==> src/rtl/lfcc_duty_ramp.sv <==
// lfcc_duty_ramp
// Soft-start / slew-limited duty-command stage for the 3-level FCC PWM generator.
// Moves o_duty_cmd toward a clamped duty target by STEP counts once every
// TICKS_PER_STEP PWM periods. It also provides a latched fault shutdown and a
// controlled ramp-down on disable. All outputs are registered.
module lfcc_duty_ramp #(
    parameter int N_MAX          = 78,
    parameter int DUTY_MIN       = 1,
    parameter int STEP           = 1,
    parameter int TICKS_PER_STEP = 4
) (
    input  logic       i_clk_pwm,
    input  logic       i_reset,
    input  logic       i_period_tick,
    input  logic       i_enable,
    input  logic [6:0] i_duty_target,
    input  logic       i_fault,
    input  logic       i_fault_clr,
    output logic [6:0] o_duty_cmd,
    output logic       o_gate_en,
    output logic       o_ramp_done,
    output logic [2:0] o_state
);

    typedef enum logic [2:0] {
        S_IDLE  = 3'd0,
        S_TRACK = 3'd1,
        S_HOLD  = 3'd2,
        S_RDOWN = 3'd3,
        S_FAULT = 3'd4
    } state_t;

    localparam int              CNT_W    = (TICKS_PER_STEP > 1) ? $clog2(TICKS_PER_STEP) : 1;
    localparam logic [CNT_W-1:0] CNT_LAST = CNT_W'(TICKS_PER_STEP - 1);
    localparam logic [7:0]      MIN8     = 8'(DUTY_MIN);
    localparam logic [7:0]      MAX8     = 8'(N_MAX);
    localparam logic [7:0]      STEP8    = 8'(STEP);

    // Upward step that stops exactly at the limit instead of overshooting.
    function automatic logic [7:0] step_up(input logic [7:0] duty, input logic [7:0] lim);
        logic [7:0] sum;
        sum = duty + STEP8;
        return (sum > lim) ? lim : sum;
    endfunction

    // Downward step that stops exactly at the limit; the compare is done before
    // subtracting so the 8-bit value can never wrap below zero.
    function automatic logic [7:0] step_down(input logic [7:0] duty, input logic [7:0] lim);
        if (duty < lim + STEP8)
            return lim;
        else
            return duty - STEP8;
    endfunction

    state_t           r_state;
    logic [6:0]       r_duty;
    logic             r_gate_en;
    logic             r_ramp_done;
    logic [CNT_W-1:0] r_step_cnt;

    logic [7:0] w_tgt;
    logic [7:0] w_duty8;
    logic [7:0] w_track_next;
    logic [7:0] w_rdown_next;
    logic       w_step;

    // Clamp the software target into the legal DUTY_MIN..N_MAX command range.
    always_comb begin
        w_tgt = {1'b0, i_duty_target};
        if ({1'b0, i_duty_target} < MIN8)
            w_tgt = MIN8;
        else if ({1'b0, i_duty_target} > MAX8)
            w_tgt = MAX8;
    end

    assign w_duty8      = {1'b0, r_duty};
    assign w_step       = i_period_tick && (r_step_cnt == CNT_LAST);
    assign w_track_next = (w_duty8 < w_tgt) ? step_up(w_duty8, w_tgt) : step_down(w_duty8, w_tgt);
    assign w_rdown_next = step_down(w_duty8, MIN8);

    // Ramp prescaler: counts PWM periods while the converter is running.
    always_ff @(posedge i_clk_pwm) begin
        if (i_reset) begin
            r_step_cnt <= '0;
        end else if (r_state == S_IDLE || r_state == S_FAULT) begin
            r_step_cnt <= '0;
        end else if (i_period_tick) begin
            r_step_cnt <= (r_step_cnt == CNT_LAST) ? '0 : r_step_cnt + 1'b1;
        end
    end

    // Control FSM with registered duty, gate enable and ramp-done outputs.
    always_ff @(posedge i_clk_pwm) begin
        if (i_reset) begin
            r_state     <= S_IDLE;
            r_duty      <= MIN8[6:0];
            r_gate_en   <= 1'b0;
            r_ramp_done <= 1'b0;
        end else if (i_fault) begin
            // Fault overrides everything except reset, from any state.
            r_state     <= S_FAULT;
            r_duty      <= MIN8[6:0];
            r_gate_en   <= 1'b0;
            r_ramp_done <= 1'b0;
        end else begin
            case (r_state)
                S_IDLE: begin
                    r_duty      <= MIN8[6:0];
                    r_ramp_done <= 1'b0;
                    if (i_enable) begin
                        r_state   <= S_TRACK;
                        r_gate_en <= 1'b1;
                    end
                end
                S_TRACK: begin
                    if (!i_enable) begin
                        r_state <= S_RDOWN;
                    end else if (w_step) begin
                        r_duty <= w_track_next[6:0];
                        if (w_track_next == w_tgt) begin
                            r_state     <= S_HOLD;
                            r_ramp_done <= 1'b1;
                        end
                    end else if (w_duty8 == w_tgt) begin
                        r_state     <= S_HOLD;
                        r_ramp_done <= 1'b1;
                    end
                end
                S_HOLD: begin
                    if (!i_enable) begin
                        r_state     <= S_RDOWN;
                        r_ramp_done <= 1'b0;
                    end else if (w_tgt != w_duty8) begin
                        r_state     <= S_TRACK;
                        r_ramp_done <= 1'b0;
                    end
                end
                S_RDOWN: begin
                    if (i_enable) begin
                        // Resume from wherever the ramp-down got to.
                        r_state <= S_TRACK;
                    end else if (w_step) begin
                        r_duty <= w_rdown_next[6:0];
                        if (w_rdown_next == MIN8) begin
                            r_state   <= S_IDLE;
                            r_gate_en <= 1'b0;
                        end
                    end
                end
                S_FAULT: begin
                    r_duty      <= MIN8[6:0];
                    r_gate_en   <= 1'b0;
                    r_ramp_done <= 1'b0;
                    // Leave only once the cause is gone and the converter is disabled.
                    if (i_fault_clr && !i_enable)
                        r_state <= S_IDLE;
                end
                default: begin
                    r_state     <= S_IDLE;
                    r_duty      <= MIN8[6:0];
                    r_gate_en   <= 1'b0;
                    r_ramp_done <= 1'b0;
                end
            endcase
        end
    end

    assign o_duty_cmd  = r_duty;
    assign o_gate_en   = r_gate_en;
    assign o_ramp_done = r_ramp_done;
    assign o_state     = r_state;

endmodule

==> config.mk <==
export PLATFORM = ihp-sg13g2
export DESIGN_NAME = lfcc_duty_ramp
export DESIGN_NICKNAME = d
export VERILOG_FILES = /design/src/rtl/lfcc_duty_ramp.sv
export SDC_FILE = /design/constraint.sdc
export NUM_CORES = 1
export LEC_CHECK = 0
export CAP_MARGIN = 25
export CORE_AREA = 24 24 134 137
export DETAILED_ROUTE_END_ITERATION = 8
export DIE_AREA = 0 0 158 161
export DONT_BUFFER_PORTS = 1
export GPL_TIMING_DRIVEN = 0
export PLACE_DENSITY = 0.46
export SYNTH_ARGS = -nofsm -noshare
export SYNTH_HDL_FRONTEND = slang
export SYNTH_SLANG_ARGS = --single-unit
==> constraint.sdc <==
create_clock -name i_clk_pwm -period 2.1 [get_ports i_clk_pwm]
set_clock_uncertainty 0.05 [all_clocks]
set_input_delay 0.21 -clock i_clk_pwm [delete_from_list [all_inputs] [get_ports i_clk_pwm]]
set_output_delay 0.21 -clock i_clk_pwm [all_outputs]
set_load 0.02 [all_outputs]
==> run_results.csv, run 1 <==
group,metric,value,unit
global_routing,grt_max_degree,9,
logic_synthesis,ys.warnings.count,1,
logic_synthesis,avgSynthCellArea,11.3,µm²
placed_design,dp_cells,399,
drt,wire_per_inst,28.5,µm
status,outcome,"completed",
logic_synthesis,synth_xor_area_frac,0.0529,
clock_tree,cts_tree,"built",
drt,routed_wl,12000,µm
global_routing,grt-ovfl-total,0,
clock_tree,cts_htree_levels,1,
clock_tree,clock-sinks,14,
logic_synthesis,synth_area_leader_cell,"dfrbpq_1",
pwr,p_leak,467,nW
pwr,pwr_density_cell,150,mW/mm²
timing,hold_violations,0,
clock_tree,clock_path_buffers,2,
drt,drt-initial-drc-count,234,
final_layout,finalNonFillerCells,420,
timing,holdWs,0.0300,ns
final_layout,fin_nets,435,
critical_path,required,2.11,ns
critical_path,cp-start-kind,"input pin",
final_layout,nFillCells,848,
drt,drc_errors,0,
clock_tree,ctsHoldBuffers,0,
global_routing,grt_pass1_wl,18800,µm
timing,tns,0,ns
timing,drv_slew,0,
clock_tree,cts_made_buffers,3,
clock_tree,root_buffer,"buf_4",
hold_path,min-delay-start,"i_reset",
critical_path,max_stage_delay,0.22,ns
die,rows,29,
global_routing,grt_use_total,0.0635,
critical_path,critPathLaunch,"i_duty_target[6]",
timing,worst_slew_pin_slew,0.405,ns
die,taps,0,
critical_path,worstPathMaxFanout,8,
critical_path,path_cells,"buf_8 > buf_2 > o21ai_1 > buf_8 > buf_4 > nand3_1 > a221oi_1 > and4_1 > o21ai_1 > nand4_1 > buf_4 > mux2_1 > a221oi_1 > and4_1",
drt,firstDrtPassIters,4,
final_layout,diodes,0,
global_routing,grt_pass1_vias,2831,
logic_synthesis,synth_compound_gate_area_share,0.286,
final_layout,drive_above_1_share,0.100,
final_layout,multiInputGateArea,0.00310,mm²
die,die_height,161,µm
logic_synthesis,yosys_register_bits,14,
die,dieWidth,158,µm
drt,wl_metal4,702,µm
logic_synthesis,synth_cell_types,33,
pwr,ir_worst_vdd,2820,µV
timing,setup_viol,0,
placed_design,gp_congestion,0.459,
die,initial_core_util,0.342,
critical_path,worstPathArrival,2.02,ns
global_routing,antenna_found_initial,0,
logic_synthesis,ys_seq_area_frac,0.167,
pwr,total_power,0.696,mW
critical_path,crit_path_end_kind,"flip-flop",
die,dieArea,0.0254,mm²
final_layout,fin_util,0.386,
die,ios,25,
hold_path,min_path_type,"input pin to flip-flop",
drt,top_layer_used,"Metal4",
clock_tree,clk_latency,0.18,ns
clock_tree,clk_pin_slew,0.05,ns
logic_synthesis,yosys.area.top_type_share,0.167,
placed_design,hpwlAfterDp,9600,µm
logic_synthesis,syn_area,0.00412,mm²
timing,period_share,0.959,
final_layout,syn_to_final_growth,13.0,%
drt,vias,2875,
critical_path,worstSetupPathType,"input pin to flip-flop",
job,maxCapViolations,0,
die,core-area,0.0120,mm²
timing,maxClockFrequency,0.497,GHz
logic_synthesis,synthTopCellsByArea,"dfrbpq_1 (17%), o21ai_1 (10%), a21oi_1 (6.0%)",
drt,drt-metal2-wl,6280,µm
final_layout,seq_area,695,µm²
critical_path,slowest_stage,"a221oi_1",
logic_synthesis,synth_comb_area_leader,"simple AND/OR/NAND/NOR gates",
drt,wl_metal3,4980,µm
critical_path,timing.rr.start,"o_duty_cmd[1]",
logic_synthesis,synth.most_common_cell,"o21ai_1",
logic_synthesis,synthMuxAreaShare,0.0397,
placed_design,numPortBuffers,0,
timing,finalCriticalPeriod,2.01,ns
timing,drv_fanout,0,
drt,drtAntennaViolNets,0,
logic_synthesis,yosys-top-cells-count,"o21ai_1 (46), nor2_1 (31), nand2_1 (30), a21oi_1 (27), nand3_1 (26)",
logic_synthesis,synth_top_flop_cell,"dfrbpq_1",
drt,via_per_inst,6.85,
logic_synthesis,syn_inst,364,
timing,slew_headroom,0.839,
logic_synthesis,synth-simple-area-share,0.368,
routing by layer:
layer,vias up,track usage
Metal5,-,0
Metal4,0,0
Metal3,106,0.0930
Metal2,1343,0.169
Metal1,1426,-
stage by stage:
step | cell area, µm² | worst slack (ns)
3_3_place_gp | 4210 | -0.266
4_1_cts | 4530 | 0.00135
3_5_place_dp | 4370 | -0.446
5_1_grt | 4650 | -0.00891
2_1_floorplan | 4210 | 0.265
6_report | 4650 | 0.0865
report_power, final:
group          internal (mW)  switching [mW]
Combinational         0.0820           0.126
Sequential             0.369          0.0105
Clock                 0.0528          0.0559
critical path: cells and delay by family:
family / cells / cell delay (ns)
AO/OA/AOI/OAI: 4 / 0.55
AND/OR/NAND/NOR: 4 / 0.57
buffers and inverters: 5 / 0.54
multiplexers: 1 / 0.17
path summary, 6_finish.rpt:
| kind | to | slack, ns | cells after the start |
|---|---|---|---|
| max | o_ramp_done | 0.09 | 14 |
| min | o_state[2] | 0.03 | 1 |
| min reg2reg | r_step_cnt[0] | 0.29 | 2 |
| max reg2reg | o_ramp_done | 0.11 | 12 |
repair_timing:
item,CTS,global route
pin swaps,8,14
gates resized for setup,13,15
setup endpoints to repair,10,10
setup buffers,10,10
area by class of cell:
class | count | area share
flip-flops and latches | 14 | 0.149
clock buffers | 3 | 0.00936
plain buffers | 26 | 0.0554
multi-input cells | 307 | 0.666
inverters | 14 | 0.0172
tie cells | 14 | 0.0218
repair buffers | 42 | 0.0811
sequential cells by signal (all words and copies together), names as in the netlist:
register and flops:
o_ramp_done 1, o_duty_cmd 7, r_step_cnt 2, o_gate_en 1
o_state 3
cells in the final DEF (no fill, tap or decap), types with 5 or more instances in the layout:
master    instances
nand3_1          26
or2_1             8
nor2b_1           6
and2_1           12
mux2_1            9
nand4_1          12
nor2_1           30
nand2_2           5
inv_1            12
buf_4            11
nand2b_1          9
a22oi_1          20
a21o_1           11
o21ai_1          46
dfrbpq_2          5
buf_2            10
nor4_1            5
tiehi            14
nor3_1            9
dfrbpq_1          9
a21oi_1          27
buf_1            46
xnor2_1          11
nand2_1          27
a221oi_1         11
kinds of logic (layout without fill, tap and decap cells):
logic type | Yosys count | in the layout
xor+xnor | 15 | 15
flops | 14 | 14
buf+inv | 42 | 85
compound gates | 115 | 115
mux | 9 | 9
other cells | 1 | 14
simple gates | 168 | 168
Power figures use the tool's default switching activity.
==> run 2, diff against run 1 <==
Settings changed: GPL_TIMING_DRIVEN 0 to 1.
Clock period 2.1 ns to 2.29 ns, I/O delays scaled along.
==> run_results.csv, run 2 (same netlist as run 1, synthesis figures left out) <==
group,metric,value,unit
critical_path,regToRegSetupSlack,0.19,ns
timing,finalCriticalPeriod,2.10,ns
final_layout,fin_nets,399,
critical_path,required,2.30,ns
timing,drv_slew,0,
critical_path,slowest_stage,"and4_1",
timing,tns,0,ns
drt,vias,2651,
critical_path,worstSetupPathType,"flip-flop to flip-flop",
timing,maxClockFrequency,0.476,GHz
global_routing,grt_pass1_wl,17300,µm
clock_tree,cts_htree_levels,1,
timing,period_share,0.917,
global_routing,grt-ovfl-total,0,
global_routing,grt_pass1_vias,2650,
drt,via_per_inst,6.90,
drt,routed_wl,11000,µm
global_routing,gr-usage-metal2,0.152,
clock_tree,clock_path_buffers,2,
pwr,clock_power_share,0.168,
timing,drv_fanout,0,
drt,firstDrtPassIters,4,
clock_tree,cts_resized,0,
pwr,total_power,0.608,mW
timing,hold_violations,0,
final_layout,syn_to_final_growth,2.60,%
die,die_height,161,µm
global_routing,antenna_found_initial,0,
global_routing,metal3_usage,0.0872,
pwr,p_leak,491,nW
timing,worst_slack,0.191,ns
global_routing,grt_max_degree,19,
critical_path,max_stage_delay,0.31,ns
placed_design,hpwlAfterDp,8920,µm
placed_design,placed_area,0.00415,mm²
placed_design,pre_cts_ws,0.157,ns
drt,wire_per_inst,28.6,µm
clock_tree,cts_made_buffers,3,
final_layout,largest_register_ffs,7,
die,rows,29,
pwr,pwr_density_cell,144,mW/mm²
timing,rsz0062_at_grt,"false",
critical_path,path_cells,"and4_1 > nand2_1 > a221oi_1 > and3_1 > o21ai_1 > nand2_1 > buf_1 > a21oi_1 > a221oi_1 > and4_1",
die,core-area,0.0120,mm²
die,dieArea,0.0254,mm²
global_routing,grt-busiest-layer,"Metal2",
drt,drtAntennaViolNets,0,
clock_tree,clock-sinks,14,
pwr,internal_power,0.445,mW
placed_design,dp_cells,378,
final_layout,drive_above_1_share,0.0234,
final_layout,stdcell_area,0.00422,mm²
critical_path,cp-start-kind,"flip-flop",
placed_design,numPortBuffers,0,
pwr,p_switching,0.163,mW
timing,setup_viol,0,
final_layout,finalNonFillerCells,384,
timing,slew_headroom,0.872,
final_layout,diodes,0,
pwr,ir_worst_vdd,1050,µV
hold_path,min_path_type,"input pin to flip-flop",
timing,holdWs,0.0474,ns
critical_path,crit_path_end_kind,"flip-flop",
die,dieWidth,158,µm
final_layout,fin_util,0.351,
global_routing,grt_util_metal4,0,
pwr,power_frac_seq,0.570,
placed_design,gp_congestion,0.456,
clock_tree,clk_latency,0.18,ns
clock_tree,root_buffer,"buf_4",
global_routing,grt_use_total,0.0581,
final_layout,final_cell_mix,"o21ai_1 (46), nor2_1 (31), buf_1 (31)",
pwr,switching_share,0.267,
clock_tree,cts_tree,"built",
job,maxCapViolations,0,
die,ios,25,
pwr,power_frac_comb,0.262,
drt,drt-initial-drc-count,230,
status,outcome,"completed",
die,initial_core_util,0.342,
critical_path,worstPathMaxFanout,7,
clock_tree,clk_pin_slew,0.05,ns
die,taps,0,
final_layout,final_common_cell,"o21ai_1",
timing,worst_slew_pin_slew,0.321,ns
drt,drc_errors,0,
critical_path,worstPathArrival,2.11,ns
==> run 2: cell count changes in the layout (fill, tap and decap cells not counted), sizes merged <==
cell / change
buf: -36
==> run 2: per-layer routing <==
layer / routed length [µm] / share of wire / vias to the layer above
Metal5: 0 / 0 / -
Metal4: 354 / 0.032 / 0
Metal3: 4740 / 0.43 / 54
Metal1: - / - / 1353
Metal2: 5900 / 0.54 / 1244
==> run 2: layout make-up <==
cell class	count	area, µm²
clock buffers	3	43.5
flip-flops and latches	14	686
multi-input cells	307	3070
repair buffers	32	240
tie cells	14	102
fillers	851	7830
inverters	14	79.8
==> run 2: final timing paths <==
| check | depth (start not counted) | start | to |
|---|---|---|---|
| worst max-delay path | 10 | o_duty_cmd[3] | o_ramp_done |
| worst min-delay path | 1 | i_reset | o_state[2] |
| worst max register to register | 10 | o_duty_cmd[3] | o_ramp_done |
| worst min register to register | 2 | r_step_cnt[0] | r_step_cnt[0] |
==> run 2: critical path, delay by kind of cell (launching register included) <==
| kind | cells | cell delay (ns) |
|---|---|---|
| DFF | 1 | 0.26 |
| buffers and inverters | 1 | 0.18 |
| and+or+nand+nor | 5 | 0.95 |
| AOI/OAI and AO/OA | 4 | 0.54 |
==> run 2: timing repair <==
item                       CTS  global route
setup endpoints to repair    0             1
hold buffers                 0             0
setup buffers                0             3
==> run 2: power by group through the flow <==
stage	clock, mW	sequential (mW)	combinational [mW]
global route	0.116	0.348	0.178
CTS	0.107	0.347	0.158
finish	0.102	0.347	0.160
global placement	0	0.352	0.158
detailed placement	0	0.352	0.157
floorplan	0	0.350	0.134
==> run 3, diff against run 2 <==
Clock period 2.29 ns to 2 ns, I/O delays scaled along.
==> run_results.csv, run 3 (same netlist as run 1, synthesis figures left out) <==
group,metric,value,unit
status,outcome,"completed",
pwr,pwr_density_cell,154,mW/mm²
global_routing,grt_pass1_vias,2713,
clock_tree,cts_htree_levels,1,
critical_path,path_cells,"buf_2 > and4_2 > buf_1 > nor2_1 > nand2_1 > a22oi_1 > buf_2 > nand3_1 > nand4_1 > buf_4 > mux2_1 > a221oi_1 > and4_1",
global_routing,antenna_found_initial,0,
clock_tree,clock_path_buffers,2,
timing,drv_slew,0,
global_routing,grt-busiest-layer,"Metal2",
clock_tree,clk_pin_slew,0.05,ns
global_routing,grt_use_total,0.0590,
die,taps,0,
drt,drt-initial-drc-count,211,
drt,routed_wl,11300,µm
timing,maxClockFrequency,0.523,GHz
timing,finalCriticalPeriod,1.91,ns
placed_design,numPortBuffers,0,
pwr,total_power,0.709,mW
drt,firstDrtPassIters,4,
placed_design,pre_cts_ws,-0.0595,ns
final_layout,syn_to_final_growth,11.5,%
critical_path,crit_path_end_kind,"flip-flop",
timing,hold_violations,0,
job,maxCapViolations,0,
critical_path,critical-path-top-delay-family,"simple AND/OR/NAND/NOR gates",
die,die_height,161,µm
timing,slew_headroom,0.880,
global_routing,grt_max_degree,19,
final_layout,finalNonFillerCells,421,
critical_path,slowest_stage,"and4_2",
final_layout,final_cell_mix,"buf_1 (54), o21ai_1 (46), nor2_1 (30)",
placed_design,dp_cells,408,
clock_tree,cts_tree,"built",
timing,worst_slew_pin_slew,0.300,ns
die,core-area,0.0120,mm²
drt,vias,2818,
die,ios,25,
global_routing,grt-ovfl-total,0,
timing,drv_fanout,0,
critical_path,worstPathMaxFanout,6,
final_layout,fin_util,0.381,
die,dieArea,0.0254,mm²
critical_path,cp_num_buf_inv,4,
timing,tns,0,ns
clock_tree,ctsHoldBuffers,0,
final_layout,fin_nets,436,
critical_path,worstPathArrival,1.92,ns
clock_tree,clk_latency,0.18,ns
timing,rsz0062_at_grt,"true",
pwr,p_leak,470,nW
die,initial_core_util,0.342,
drt,wire_per_inst,26.7,µm
pwr,ir_worst_vdd,2110,µV
global_routing,gr-usage-metal2,0.151,
die,rows,29,
drt,drc_errors,0,
critical_path,path_common_cell,"buf_2",
final_layout,drive_above_1_share,0.0736,
timing,setup_viol,0,
drt,via_per_inst,6.69,
final_layout,multiInputGateArea,0.00311,mm²
final_layout,final_common_cell,"buf_1",
drt,drtAntennaViolNets,0,
final_layout,seq_area,688,µm²
die,dieWidth,158,µm
clock_tree,clock-sinks,14,
final_layout,diodes,0,
placed_design,gp_congestion,0.468,
critical_path,max_stage_delay,0.24,ns
critical_path,cp-start-kind,"flip-flop",
global_routing,grt_util_metal4,0.00177,
critical_path,worstSetupPathType,"flip-flop to flip-flop",
clock_tree,cts_made_buffers,3,
global_routing,grt_pass1_wl,17600,µm
hold_path,min_path_type,"input pin to flip-flop",
clock_tree,root_buffer,"buf_4",
critical_path,required,2.01,ns
timing,worst_slack,0.0875,ns
global_routing,metal3_usage,0.0899,
timing,period_share,0.956,
final_layout,nFillCells,859,
placed_design,hpwlAfterDp,9190,µm
final_layout,largest_register_ffs,7,
run 3: changes by cell type in the layout (fill, tap and decap cells not counted), moves of 2 or more:
cell	delta
buf_1	+23
nand2_2	+3
buf_2	+10
nand2_1	-3
buf_8	+2
buf_4	+2
run 3: repair_timing:
action                                  4_1_cts  5_1_grt
setup buffers                                 2        8
hold endpoints to repair                      0        0
endpoints found under the setup margin        3       10
pin swaps                                     1       12
resized for setup                             3       18
run 3: stage by stage:
step	hold slack [ns]	area [µm²]
2_1_floorplan	0.203	4210
3_3_place_gp	0.204	4390
3_5_place_dp	0.206	4390
4_1_cts	0.00850	4450
5_1_grt	0.00314	4590
6_report	0.0134	4590
run 3: metal layers:
metal | vias up | routed length [µm]
Metal1 | 1432 | -
Metal3 | 87 | 4890
Metal5 | - | 2
Metal4 | 2 | 489
Metal2 | 1297 | 5880
run 3: final timing paths:
| kind | slack, ns | endpoint | from | cells after the start |
|---|---|---|---|---|
| worst min-delay path | 0.01 | o_state[2] | i_reset | 1 |
| worst max register to register | 0.09 | o_ramp_done | o_duty_cmd[2] | 13 |
| worst max-delay path | 0.09 | o_ramp_done | o_duty_cmd[2] | 13 |
| worst min register to register | 0.30 | r_step_cnt[0] | r_step_cnt[0] | 2 |
run 3: cell type report:
cell class / count / share of cell area
multi-input combinational: 307 / 0.676
timing repair buffer: 69 / 0.125
inverter: 14 / 0.0174
clock buffer: 3 / 0.00948
sequential: 14 / 0.150
tie: 14 / 0.0221
run 3: where the power goes:
part / switching [mW] / total, mW / internal (mW)
Sequential: 0.00870 / 0.395 / 0.386
Clock: 0.0627 / 0.119 / 0.0556
Combinational: 0.118 / 0.195 / 0.0768
Total: 0.190 / 0.709 / 0.518
run 3: worst reg2reg max path, stage by stage (launching register included):
cell,delay [ns]
dfrbpq_1,0.20
buf_2,0.11
and4_2,0.24
buf_1,0.10
nor2_1,0.04
nand2_1,0.04
a22oi_1,0.09
buf_2,0.11
nand3_1,0.04
nand4_1,0.21
buf_4,0.14
mux2_1,0.15
a221oi_1,0.14
and4_1,0.15
